## src/rtl/adat_tx_frame_encoder.sv

```systemverilog
// ADAT transmit frame builder and NRZI line encoder: one 8x24-bit sample set per 256-bit frame.
// Optional edge monitor outputs (o_edge, o_edge_time) are compiled in with ADAT_TX_EDGE_MON_EN.
module adat_tx_frame_encoder #(
   parameter int unsigned CLKS_PER_BIT = 4
) (
   input  logic         i_clk,
   input  logic         i_rst,
   input  logic         i_enable,
   input  logic         i_valid,
   output logic         o_ready,
   input  logic [191:0] i_data,
   input  logic [3:0]   i_user,
   output logic         o_adat,
   output logic         o_frame_start,
   output logic         o_underrun,
   output logic         o_busy
`ifdef ADAT_TX_EDGE_MON_EN
   ,
   output logic         o_edge,
   output logic [11:0]  o_edge_time
`endif
);

   localparam logic [7:0] DIV_MAX = 8'(CLKS_PER_BIT - 1);

   typedef enum logic {IDLE, RUN} state_t;

   state_t       state, state_n;
   logic [7:0]   div, div_n;
   logic [7:0]   bit_idx, bit_n;
   logic [2:0]   grp, grp_n;
   logic [195:0] sr, sr_n;
   logic [195:0] hold_frame, frame_in;
   logic         hold_full, hold_full_n;
   logic         enter, start_n, bit_val, shift, accept, transfer;

   // Holding register stores the set already in line order: user[3:0], then ch0..ch7, MSB first.
   always_comb begin
      frame_in = '0;
      frame_in[195:192] = i_user;
      for (int unsigned k = 0; k < 8; k++)
         frame_in[191 - 24*k -: 24] = i_data[24*k +: 24];
   end

   always_comb begin
      state_n = state;
      div_n   = div;
      bit_n   = bit_idx;
      enter   = 1'b0;
      start_n = 1'b0;
      case (state)
         IDLE: begin
            if (i_enable) begin
               state_n = RUN;
               div_n   = '0;
               bit_n   = '0;
               enter   = 1'b1;
               start_n = 1'b1;
            end
         end
         RUN: begin
            if (div == DIV_MAX) begin
               div_n = '0;
               enter = 1'b1;
               if (bit_idx == 8'd255) begin
                  bit_n = '0;
                  if (i_enable)
                     start_n = 1'b1;
                  else
                     state_n = IDLE;
               end else begin
                  bit_n = bit_idx + 8'd1;
               end
            end else begin
               div_n = div + 8'd1;
            end
         end
         default: state_n = IDLE;
      endcase
   end

   // Value of the bit cell being entered; grp tracks position inside each 4+1 data group.
   always_comb begin
      bit_val = 1'b0;
      shift   = 1'b0;
      grp_n   = grp;
      if (enter && state_n == RUN) begin
         if (bit_n == 8'd10) begin
            bit_val = 1'b1;
         end else if (bit_n >= 8'd11 && bit_n <= 8'd14) begin
            bit_val = sr[195];
            shift   = 1'b1;
         end else if (bit_n == 8'd15) begin
            bit_val = 1'b1;
            grp_n   = '0;
         end else if (bit_n >= 8'd16) begin
            if (grp == 3'd4) begin
               bit_val = 1'b1;
               grp_n   = '0;
            end else begin
               bit_val = sr[195];
               shift   = 1'b1;
               grp_n   = grp + 3'd1;
            end
         end
      end
   end

   assign accept   = i_valid & o_ready;
   assign transfer = o_frame_start;

   always_comb begin
      hold_full_n = hold_full;
      if (accept)
         hold_full_n = 1'b1;
      else if (transfer)
         hold_full_n = 1'b0;

      sr_n = sr;
      if (transfer)
         sr_n = hold_full ? hold_frame : '0;
      else if (shift)
         sr_n = {sr[194:0], 1'b0};
   end

   always_ff @(posedge i_clk or posedge i_rst) begin
      if (i_rst) begin
         state         <= IDLE;
         div           <= '0;
         bit_idx       <= '0;
         grp           <= '0;
         sr            <= '0;
         hold_frame    <= '0;
         hold_full     <= 1'b0;
         o_ready       <= 1'b1;
         o_adat        <= 1'b0;
         o_frame_start <= 1'b0;
         o_underrun    <= 1'b0;
      end else begin
         state         <= state_n;
         div           <= div_n;
         bit_idx       <= bit_n;
         grp           <= grp_n;
         sr            <= sr_n;
         if (accept)
            hold_frame <= frame_in;
         hold_full     <= hold_full_n;
         o_ready       <= ~hold_full_n;
         o_adat        <= o_adat ^ bit_val;
         o_frame_start <= start_n;
         // A set accepted in the frame-start cycle still counts as pending for the next frame.
         o_underrun    <= start_n & ~hold_full_n;
      end
   end

   assign o_busy = (state == RUN);

`ifdef ADAT_TX_EDGE_MON_EN
   logic [11:0] edge_cnt;

   always_ff @(posedge i_clk or posedge i_rst) begin
      if (i_rst) begin
         edge_cnt    <= '0;
         o_edge      <= 1'b0;
         o_edge_time <= '0;
      end else begin
         o_edge <= bit_val;
         if (bit_val) begin
            o_edge_time <= (edge_cnt == 12'hFFF) ? 12'hFFF : edge_cnt + 12'd1;
            edge_cnt    <= '0;
         end else if (edge_cnt != 12'hFFF) begin
            edge_cnt <= edge_cnt + 12'd1;
         end
      end
   end
`endif

endmodule
```

## config.mk

```make
export PLATFORM = asap7
export DESIGN_NAME = adat_tx_frame_encoder
export DESIGN_NICKNAME = d
export VERILOG_FILES = /design/src/rtl/adat_tx_frame_encoder.sv
export SDC_FILE = /design/constraint.sdc
export NUM_CORES = 1
export LEC_CHECK = 0
export BUFFER_PORTS_ARGS = -buffer_cell BUFx2_ASAP7_75t_R
export CORE_MARGIN = 1
export CORE_UTILIZATION = 30
export CORNER = TC
export DETAILED_ROUTE_END_ITERATION = 16
export PLACE_DENSITY = 0.54
export SETUP_SLACK_MARGIN = 40.0
export SLEW_MARGIN = 15
export SYNTH_ARGS = -nofsm -noshare
export SYNTH_HDL_FRONTEND = slang
export SYNTH_SLANG_ARGS = --single-unit
```

## constraint.sdc

```tcl
# times in ps, capacitances in fF
create_clock -name i_clk -period 2710 [get_ports i_clk]
set_input_delay 542 -clock i_clk [delete_from_list [all_inputs] [get_ports i_clk]]
set_output_delay 542 -clock i_clk [all_outputs]
set_load 5 [all_outputs]
```

==> reports/metrics.cfg, run 1 <==
[worst_setup_path]
crit_path_end_kind=register
startpoint=i_enable
reg2reg_from=o_busy
critPathMaxFanout=58
required_ps=2791
ff2ff_setup_slack_ps=1862
rr_endpoint=sr[141]
crit_arrival_ps=1219
cp-endpoint=sr[141]
reg2regPathDepth=9
critPathLaunchType=input port
crit_type=input port to register

[pwr]
p_leak_nw=264.2
switching_share_pct=29.67
peakVddDrop_mv=0.7535
p_int_uw=427.8
pwr-share-clk_pct=23.4
pwr-share-comb_pct=25.7
powerDensity_nw_per_um2=1809
power_switching_uw=180.6
seqPwrFrac_pct=51.0

[global_routing]
grt_pass1_vias=17064
grt_max_degree=199
grt_overflow=0
grtUsageTotal_pct=6.479
grt_pass1_wl_um=9564

[cts]
insertion_delay_ps=102
cts_buffers=25
cts_htree_levels=1
clkSinkCount=417
cts_tree=built
cts_resized=0
clock_path_buffers=3
cts_setup_buffers=0
postCtsHoldBufs=0
root_buffer=BUFx8
clkTransAtPathRegs_ps=17

[logic_synthesis]
synth_cells=1705
synth_top_area_share_pct=53.64
synth_area_leaders=DFFASRHQNx1 (54%), OA21x2 (14%), OA22x2 (9.7%)
synthArstFlopShare_pct=100.0
yosysUniqueCellTypes=33
syn_avg_cell_area_um2=0.1728
synth_area_um2=294.7
seq_area_frac_synth_pct=53.64
synthTopCellsByCount=DFFASRHQNx1 (417), OA21x2 (395), NAND2x1 (209), AOI21x1 (196), OA22x2 (196)
synthFlopType=DFFASRHQNx1
synth_area_leader_cell=DFFASRHQNx1
yosysWarnings=1
ys_ff_latch=417
yosysMostFrequentCell=DFFASRHQNx1

[final_layout]
insertedDiodeCount=0
nNetsFinal=2418
multi_input_area_um2=120.9
drive_above_1_share_pct=39.85
seqCellArea_um2=158.1
syn2layout_area_growth_pct=14.16
fillers=4455

[placed_design]
post-place-ws_ps=1457
portBuffers=204
hpwl_um=3781
gp_congestion=0.5475

[sta]
setup-tns-final_ps=0
whs_ps=56.31
fin_crit_sh_pct=42.00
rsz0062_at_grt=no
worst_slew_pin_slew_ps=278.4
min_period_ps=1138
max_slew_margin_pct=13.00
finalHoldViolCount=0
setup_ws_ps=1572
slew_violations=0
skew_ps=13.42
fmax_mhz=878.6
setup_violations=0

[floorplanning]
ios=205
coreArea_um2=970.8
dieArea_um2=1112
rows=115
die_h_um=33.34
die_x_um=33.34
start_util_pct=30.36

[detailed_routing]
drtIter0Drc=515
via_per_inst=7.371
drt-total-wl_um=6160
final_antenna_net_count=0
wl_m2_um=2597
wl_m4_um=413
dr.pass1.iters=4
top_layer=M5
route.detailed.drc=0
via_count=18605
wire_per_inst_um=2.441
wl_m3_um=2951

[flow_run]
max-cap-violations=0

[outcome]
status=completed

[min_path]
hp-class=register to register

## worst min path at each step
| stage | to | startpoint | slack, ps | depth (start not counted) |
|---|---|---|---|---|
| after detailed placement | sr[178] | sr[178] | 57 | 1 |
| after global placement | sr[76] | sr[76] | 57 | 1 |
| after global routing | sr[113] | sr[113] | 58 | 1 |
| after CTS | sr[178] | sr[178] | 57 | 1 |
| final | sr[149] | sr[149] | 56 | 1 |
| after floorplan | sr[10] | sr[10] | 55 | 1 |
## cells by family after synthesis
| kind of cell | after synthesis | synth area share, % |
|---|---|---|
| other | 1 | 0.01484 |
| xor gates and xnor gates | 5 | 0.2721 |
| AOI/OAI and AO/OA | 825 | 32.57 |
| DFF | 417 | 53.64 |
| and+or+nand+nor | 271 | 8.173 |
| buffers and inverters | 186 | 5.329 |
## cell type report
class	count	area share [%]
clock inverter	6	0.2384
tie	417	5.422
tap	288	2.496
clock buffer	39	2.912
inverter	29	0.4031
sequential	417	46.99
multi-input combinational	1101	35.93
timing repair buffer	227	5.608
## power groups by stage
| stage | combinational, mW | sequential (mW) | clock [mW] |
|---|---|---|---|
| floorplan | 0.149 | 0.311 | 0 |
| global placement | 0.153 | 0.315 | 0 |
| detailed placement | 0.155 | 0.315 | 0 |
| CTS | 0.155 | 0.311 | 0.146 |
| global route | 0.165 | 0.314 | 0.151 |
| finish | 0.156 | 0.310 | 0.142 |
## cells in the final DEF (no fill, tap or decap), drive strengths merged
| cell type | n |
|---|---|
| OA21 | 395 |
| AND4 | 2 |
| OR5 | 3 |
| AOI21 | 196 |
| BUF | 266 |
| XNOR2 | 4 |
| AND2 | 9 |
| AND3 | 14 |
| NAND2 | 209 |
| NOR2 | 11 |
| OAI21 | 4 |
| OA211 | 5 |
| NOR3 | 1 |
| AO21 | 19 |
| AO32 | 3 |
| INV | 34 |
| OR4 | 3 |
| TIEHI | 417 |
| AND5 | 3 |
| AO22 | 2 |
| CKINVDC | 1 |
| AO221 | 2 |
| DFFASRHQN | 417 |
| OR2 | 5 |
| XOR2 | 1 |
| OA22 | 196 |
| AOI221 | 3 |
| OR3 | 11 |
## sequential cells by signal, summed over array words and instances (netlist names), 3 cells and up
name / cells
bit_idx: 8
hold_frame: 196
div: 8
sr: 196
grp: 3
## metrics by stage
stage | std cells | power (mW) | util, % | area (um2)
after floorplan | 2121 | 0.4596 | - | 312.9
after global placement | 2475 | 0.4672 | 33.38 | 324.1
after detailed placement | 2475 | 0.4692 | 33.38 | 324.1
after CTS | 2520 | 0.6111 | 34.47 | 334.7
after global routing | 2524 | 0.6299 | 34.65 | 336.4
final | 2524 | 0.6087 | 34.65 | 336.4
## per-layer routing
| metal | vias to the layer above | track usage [%] |
|---|---|---|
| M1 | 6651 | - |
| M2 | 11010 | 16.43 |
| M3 | 794 | 12.61 |
| M4 | 150 | 1.475 |
| M5 | 0 | 1.290 |
| M6 | 0 | 0 |
| M7 | - | 0 |
## worst max-delay path: stages
cell      delay, ps
BUFx2            29
AO21x1           24
AOI221x1         15
OA211x2          48
OA211x2          36
AO21x2           71
NOR2x2          119
BUFx3           124
BUFx3           111
AOI21x1          25
Note: power is estimated with default switching activity, not from simulation.
==> run 2: changes to the inputs <==
--- a/config.mk
+++ b/config.mk
@@ -5,12 +5,13 @@
 export SDC_FILE = /design/constraint.sdc
 export NUM_CORES = 1
 export LEC_CHECK = 0
+export ABC_AREA = 1
 export BUFFER_PORTS_ARGS = -buffer_cell BUFx2_ASAP7_75t_R
 export CORE_MARGIN = 1
 export CORE_UTILIZATION = 30
 export CORNER = TC
 export DETAILED_ROUTE_END_ITERATION = 16
-export PLACE_DENSITY = 0.54
+export PLACE_DENSITY = 0.55
 export SETUP_SLACK_MARGIN = 40.0
 export SLEW_MARGIN = 15
 export SYNTH_ARGS = -nofsm -noshare
==> constraint.sdc (replaced) <==
# times in ps, capacitances in fF
create_clock -name i_clk -period 1030 [get_ports i_clk]
set_input_delay 206 -clock i_clk [delete_from_list [all_inputs] [get_ports i_clk]]
set_output_delay 206 -clock i_clk [all_outputs]
set_load 5 [all_outputs]
==> run 2 against run 1 <==
  * Global-route usage shrank 0.37 points
  * Synthesized area rose by 8.3%
  * Routed wire length down 0.36%
  * First-iteration DRC count is 16% lower
  * Synthesized cell count grew 24%
  * Via count up 6.1%
  * Clock skew decreased by 2.0 ps
  * Critical path type is now register to register
==> reports/metrics.cfg, run 2 <==
[outcome]
status=completed  ; unchanged

[final_layout]
utilization_pct=34.25  ; was 34.65%
layout.cells.most_common=INVx1
fillers=5081  ; was 4,455
nNetsFinal=2837  ; was 2,418
reg_top3=hold_frame x196, sr x196  ; unchanged
insertedDiodeCount=0  ; unchanged
syn2layout_area_growth_pct=13.22  ; was 14.16%
final_cell_mix=INVx1 (423), DFFASRHQNx1 (417), TIEHIx1 (417)  ; was DFFASRHQNx1 (417), TIEHIx1 (417), OA21x2 (395)
drive_above_1_share_pct=19.23  ; was 39.85%

[logic_synthesis]
synthArstFlopShare_pct=100.0  ; unchanged
yosysMostFrequentCell=INVx1  ; was DFFASRHQNx1
synth_area_um2=319.1  ; was 294.7 um2
yosysWarnings=1  ; unchanged
synth_comb_area_leader=compound AO/OA/AOI/OAI gates  ; unchanged
yosys.area_share.simple_pct=17.66  ; was 8.173%
syn_avg_cell_area_um2=0.1506  ; was 0.1728 um2
synthTopCellsByCount=INVx1 (426), DFFASRHQNx1 (417), AO21x1 (204), OAI21x1 (204), AND3x1 (201)  ; was DFFASRHQNx1 (417), OA21x2 (395), NAND2x1 (209), AOI21x1 (196), OA22x2 (196)
ys_ff_latch=417  ; unchanged
synth-compound-area-share_pct=21.74  ; was 32.57%
synth_top_area_share_pct=49.53  ; was 53.64%
synthAdderAreaFrac_pct=0  ; unchanged
synth_area_leader_cell=DFFASRHQNx1  ; unchanged
synth_xor_xnor_area_share_pct=0.1005  ; was 0.2721%
synth_cells=2119  ; was 1,705
seq_area_frac_synth_pct=49.53  ; was 53.64%
yosysUniqueCellTypes=31  ; was 33
synth_area_leaders=DFFASRHQNx1 (50%), NAND2x2 (9.0%), AO22x1 (8.0%)  ; was DFFASRHQNx1 (54%), OA21x2 (14%), OA22x2 (9.7%)
synthFlopType=DFFASRHQNx1  ; unchanged

[global_routing]
grt_overflow=0  ; unchanged
grt_max_degree=171  ; was 199
grtUsageTotal_pct=6.114  ; was 6.479%
grt_pass1_wl_um=9676  ; was 9564 um
grt_pass1_vias=17881  ; was 17.06k

[detailed_routing]
wire_per_inst_um=2.075  ; was 2.441 um
via_count=19741  ; was 18.61k
drtIter0Drc=435  ; was 515
via_per_inst=6.674  ; was 7.371
wl_m2_um=2744  ; was 2597 um
wl_m3_um=2852  ; was 2951 um
route.detailed.drc=0  ; unchanged
wl_m4_um=371  ; was 413 um
drt-total-wl_um=6138  ; was 6160 um
final_antenna_net_count=0  ; unchanged
top_layer=M5  ; unchanged
dr.pass1.iters=4  ; unchanged

[placed_design]
gp_congestion=0.5293  ; was 0.5475
hpwl_um=3828  ; was 3781 um
portBuffers=204  ; unchanged
post-place-ws_ps=370.3  ; was 1457 ps

[cts]
clkSinkCount=417  ; unchanged
root_buffer=BUFx8  ; unchanged
clock_path_buffers=3  ; unchanged
cts_setup_buffers=0  ; unchanged
clkTransAtPathRegs_ps=16  ; was 17 ps
cts_resized=0  ; unchanged
cts_buffers=26  ; was 25
cts_htree_levels=1  ; unchanged
postCtsHoldBufs=0  ; unchanged
insertion_delay_ps=101  ; was 102 ps
cts_tree=built  ; unchanged

[worst_setup_path]
required_ps=1104  ; was 2791 ps
rr_endpoint=sr[113]  ; was sr[141]
reg2regPathDepth=15  ; was 9
crit_type=register to register  ; was input port to register
reg2reg_from=o_busy  ; unchanged
ff2ff_setup_slack_ps=401  ; was 1862 ps
crit_path_end_kind=register  ; unchanged
critPathLaunchType=register  ; was input port
crit_arrival_ps=703  ; was 1219 ps
critPathMaxFanout=47  ; was 58

[sta]
fmax_mhz=1590
fin_crit_sh_pct=61.07
whs_ps=55.29  ; was 56.31 ps
slew_violations=0  ; unchanged
setup-tns-final_ps=0  ; unchanged
rsz0062_at_grt=no  ; unchanged
max_slew_margin_pct=7.528  ; was 13.00%
skew_ps=11.44  ; was 13.42 ps
worst_slew_pin_slew_ps=295.9  ; was 278.4 ps
min_period_ps=629.0
finalHoldViolCount=0  ; unchanged
setup_violations=0  ; unchanged
setup_ws_ps=401.0  ; was 1572 ps

[floorplanning]
die_h_um=34.62  ; was 33.34 um
ios=205  ; unchanged
coreArea_um2=1055  ; was 970.8 um2
die_x_um=34.62  ; was 33.34 um
dieArea_um2=1198  ; was 1112 um2
start_util_pct=30.25  ; was 30.36%
rows=120  ; was 115

[pwr]
total_power_mw=1.504  ; was 608.7 uW
pwr-share-clk_pct=26.5  ; was 23.4%
peakVddDrop_mv=1.679  ; was 0.7535 mV
powerDensity_nw_per_um2=4162  ; was 1809 nW/um2
power_switching_uw=480.4  ; was 180.6 uW
p_leak_nw=240.7  ; was 264.2 nW
pwr-share-comb_pct=25.5  ; was 25.7%
p_int_mw=1.023  ; was 427.8 uW
switching_share_pct=31.94  ; was 29.67%
seqPwrFrac_pct=48.0  ; was 51.0%

[flow_run]
max-cap-violations=0  ; unchanged

[min_path]
hp-class=register to register  ; unchanged
hold_depth=1  ; unchanged
min_from=sr[125]  ; was sr[149]
hold_end=sr[125]  ; was sr[149]

## run 2: final cells by class
class	instances	area, um2	share of cell area [%]
Multi-Input combinational cell	1116	126.1	34.89
Inverter	431	19.22	5.318
Clock inverter	8	1.166	0.3228
Sequential cell	417	158.1	43.75
Clock buffer	40	10.57	2.926
Tie cell	417	18.24	5.048
Tap cell	301	8.777	2.429
Timing Repair Buffer	228	19.22	5.318
## run 2: cell families after synthesis
| kind of cell | count (synthesis) |
|---|---|
| AOI/OAI and AO/OA | 622 |
| xor gates and xnor gates | 2 |
| buffers and inverters | 585 |
| DFF | 417 |
| other | 1 |
| and+or+nand+nor | 492 |
## run 2: worst max-delay path, cell delays in order, from the launching register on
cell and delay, ps:
DFFASRHQNx1 107, INVx3 36, NAND3x2 44, NOR2x2 24
INVx1 15, NAND2x1 14, NAND2x2 19, NOR2x2 17
NOR2x1 19, AOI21x1 16, NAND2x2 75, BUFx10 56
BUFx24 31, BUFx24 48, NAND2x2 16, OAI21x1 10
## run 2: worst max-delay path by stage
stage	from	endpoint	slack, ps	depth (start not counted)
global route	o_busy	sr[113]	368	15
finish	o_busy	sr[113]	401	15
detailed placement	i_enable	sr[173]	370	14
global placement	i_enable	sr[112]	372	14
CTS	o_busy	sr[173]	438	13
floorplan	i_rst	o_ready	293	1
## run 2: metrics by stage
step,cells,instance area [um2]
global route,2958,361.3
global placement,2906,347.8
finish,2958,361.3
CTS,2954,359.6
detailed placement,2906,347.8
floorplan,2535,337.4
## run 2: power groups by stage
stage / sequential (mW) / combinational (mW) / clock, mW
5_1_grt: 0.731 / 0.410 / 0.422
3_3_place_gp: 0.734 / 0.382 / 0
3_5_place_dp: 0.734 / 0.384 / 0
2_1_floorplan: 0.726 / 0.343 / 0
4_1_cts: 0.724 / 0.386 / 0.408
6_report: 0.723 / 0.384 / 0.398
## run 2: per-layer routing
layer	track usage (%)	up-vias
M7	0	-
M6	0	0
M3	11.74	677
M4	1.317	162
M5	1.049	0
M1	-	7448
M2	15.91	11454
==> run 3: changes to the inputs <==
--- a/config.mk
+++ b/config.mk
@@ -5,13 +5,13 @@
 export SDC_FILE = /design/constraint.sdc
 export NUM_CORES = 1
 export LEC_CHECK = 0
-export ABC_AREA = 1
+export ABC_AREA = 0
 export BUFFER_PORTS_ARGS = -buffer_cell BUFx2_ASAP7_75t_R
 export CORE_MARGIN = 1
 export CORE_UTILIZATION = 30
 export CORNER = TC
 export DETAILED_ROUTE_END_ITERATION = 16
-export PLACE_DENSITY = 0.55
+export PLACE_DENSITY = 0.54
 export SETUP_SLACK_MARGIN = 40.0
 export SLEW_MARGIN = 15
 export SYNTH_ARGS = -nofsm -noshare
==> constraint.sdc (replaced) <==
# times in ps, capacitances in fF
create_clock -name i_clk -period 600 [get_ports i_clk]
set_input_delay 120 -clock i_clk [delete_from_list [all_inputs] [get_ports i_clk]]
set_output_delay 120 -clock i_clk [all_outputs]
set_load 5 [all_outputs]
==> run 3 against run 2 <==
  * Total power grew 85%
  * Critical path depth is 7 lower
  * Fmax grew 22%
  * Final area down 6.2%
  * Combinational power is 85% higher
  * Worst setup slack lost 320 ps
  * Via count fell by 5.0%
  * Routed wire length increased by 2.3%
  * Global-route usage increased by 0.56 points
  * Die area decreased by 7.2%
==> reports/metrics.cfg, run 3 (synthesis gave the netlist of run 1 again) <==
[detailed_routing]
wire_per_inst_um=2.476  ; was 2.075 um
drt-total-wl_um=6278  ; was 6138 um
via_count=18754  ; was 19.74k
final_antenna_net_count=0  ; unchanged
dr.pass1.iters=4  ; unchanged
via_per_inst=7.395  ; was 6.674
drtIter0Drc=481  ; was 435
route.detailed.drc=0  ; unchanged

[floorplanning]
ios=205  ; unchanged
dieArea_um2=1112  ; was 1198 um2
die_h_um=33.34  ; was 34.62 um
coreArea_um2=970.8  ; was 1055 um2
start_util_pct=30.36  ; was 30.25%
rows=115  ; was 120
die_x_um=33.34  ; was 34.62 um

[worst_setup_path]
reg2regPathDepth=8  ; was 15
crit_cells=8  ; was 15
cp-endpoint=sr[145]  ; was sr[113]
ff2ff_setup_slack_ps=84  ; was 401 ps
critPathSlowestCell=DFFASRHQNx1  ; unchanged
reg2reg_from=o_busy  ; unchanged
crit_arrival_ps=587  ; was 703 ps
slowest_delay_ps=117  ; was 107 ps
critPathMostFrequentCell=OA21x2  ; was NAND2x2
crit_path_end_kind=register  ; unchanged
rr_endpoint=sr[145]  ; was sr[113]
critPathLaunchType=register  ; unchanged
critical_path_buf_inv_count=2  ; was 5
startpoint=o_busy  ; unchanged
crit_type=register to register  ; unchanged
critPathTopFamily=compound AO/OA/AOI/OAI gates  ; was simple AND/OR/NAND/NOR gates
path_cells=INVx1, OA21x2, OA22x2, OA211x2, AO21x2, BUFx10, OA21x2, AOI21x1  ; was INVx3, NAND3x2, NOR2x2, INVx1, NAND2x1, NAND2x2, NOR2x2, NOR2x1, AOI21x1, NAND2x2, BUFx10, BUFx24, BUFx24, NAND2x2, OAI21x1
required_ps=672  ; was 1104 ps
critPathMaxFanout=147  ; was 47

[cts]
insertion_delay_ps=101  ; about the same
postCtsHoldBufs=0  ; unchanged
cts_tree=built  ; unchanged
root_buffer=BUFx8  ; unchanged
clkTransAtPathRegs_ps=17  ; was 16 ps
clock_path_buffers=3  ; unchanged
cts_buffers=26  ; unchanged
cts_setup_buffers=0  ; unchanged
cts_htree_levels=1  ; unchanged
cts_resized=0  ; unchanged
clkSinkCount=417  ; unchanged

[sta]
skew_ps=11.44  ; about the same
rsz0062_at_grt=no  ; unchanged
min_period_ps=515.5  ; was 629.0 ps
setup_ws_ps=84.49  ; was 401.0 ps
setup-tns-final_ps=0  ; unchanged
worst_slew_pin_slew_ps=289.6  ; was 295.9 ps
slew_violations=0  ; unchanged
fin_crit_sh_pct=85.92  ; was 61.07%
fmax_mhz=1940  ; was 1590 MHz
max_slew_margin_pct=9.503  ; was 7.528%
finalHoldViolCount=0  ; unchanged
setup_violations=0  ; unchanged

[global_routing]
grt_pass1_vias=17738  ; was 17.88k
m3_usage_pct=13.29  ; was 11.74%
grt_pass1_wl_um=9797  ; was 9676 um
grtUsageTotal_pct=6.675  ; was 6.114%
busiest_layer=M2  ; unchanged
use_m4_pct=1.403  ; was 1.317%
use_m2_pct=16.83  ; was 15.91%
grt_overflow=0  ; unchanged
grt_max_degree=198  ; was 171

[final_layout]
multi_input_area_um2=120.9  ; was 126.1 um2
drive_above_1_share_pct=40.17  ; was 19.23%
final_cell_mix=DFFASRHQNx1 (417), TIEHIx1 (417), OA21x2 (395)  ; was INVx1 (423), DFFASRHQNx1 (417), TIEHIx1 (417)
seqCellArea_um2=158.1  ; unchanged
insertedDiodeCount=0  ; unchanged
fillers=4445  ; was 5,081
syn2layout_area_growth_pct=14.95  ; was 13.22%
nNetsFinal=2428  ; was 2,837
reg_top3=hold_frame x196, sr x196  ; unchanged

[outcome]
status=completed  ; unchanged

[flow_run]
max-cap-violations=0  ; unchanged

[pwr]
powerDensity_nw_per_um2=8203  ; was 4162 nW/um2
p_leak_nw=268.6  ; was 240.7 nW
peakVddDrop_mv=3.149  ; was 1.679 mV

[min_path]
hp-class=input port to asynchronous set/reset pin  ; was register to register

[placed_design]
hpwl_um=3840  ; was 3828 um
portBuffers=204  ; unchanged
gp_congestion=0.5343  ; was 0.5293
post-place-ws_ps=102.2  ; was 370.3 ps

-- run 3: worst min-delay path by stage --
stage,start,to,slack [ps],depth (start not counted)
global placement,sr[54],sr[54],57,1
finish,i_rst,hold_frame[24],35,2
floorplan,sr[10],sr[10],55,1
global route,i_data[179],hold_frame[11],29,2
detailed placement,sr[136],sr[136],57,1
CTS,i_rst,hold_frame[31],30,2
-- run 3: area by class of cell --
| cell class | count | area share (%) |
|---|---|---|
| well taps | 288 | 2.479 |
| multi-input cells | 1101 | 35.68 |
| repair buffers | 236 | 5.957 |
| flip-flops and latches | 417 | 46.66 |
| tie cells | 417 | 5.384 |
| clock buffers | 39 | 3.030 |
| clock inverters | 9 | 0.3701 |
| inverters | 29 | 0.4304 |
-- run 3: where the power goes --
| group | internal [mW] | leakage (nW) | switching (mW) | total (mW) |
|---|---|---|---|---|
| registers | 1.18 | 82.2 | 0.214 | 1.40 |
| logic | 0.404 | 170 | 0.304 | 0.709 |
| clock network | 0.364 | 16.8 | 0.308 | 0.673 |
| total | 1.95 | 269 | 0.826 | 2.78 |
-- run 3: routing by layer --
layer | up-vias | share of wire [%] | routed length (um)
M1 | 6673 | - | -
M2 | 11123 | 42 | 2632
M3 | 802 | 49 | 3065
M4 | 154 | 6.5 | 410
M5 | 2 | 2.7 | 169
M6 | 0 | 0 | 0
M7 | - | 0 | 0
-- run 3: stage by stage --
step | instance area, um2 | hold WS [ps] | utilization (%) | instances | power [mW]
2_1_floorplan | 312.9 | 55.17 | - | 2121 | 2.055
3_3_place_gp | 326.0 | 56.68 | 33.58 | 2485 | 2.120
3_5_place_dp | 326.0 | 57.13 | 33.58 | 2485 | 2.129
4_1_cts | 337.6 | 30.31 | 34.77 | 2533 | 2.801
5_1_grt | 338.8 | 28.84 | 34.89 | 2536 | 2.878
6_report | 338.8 | 35.14 | 34.89 | 2536 | 2.779
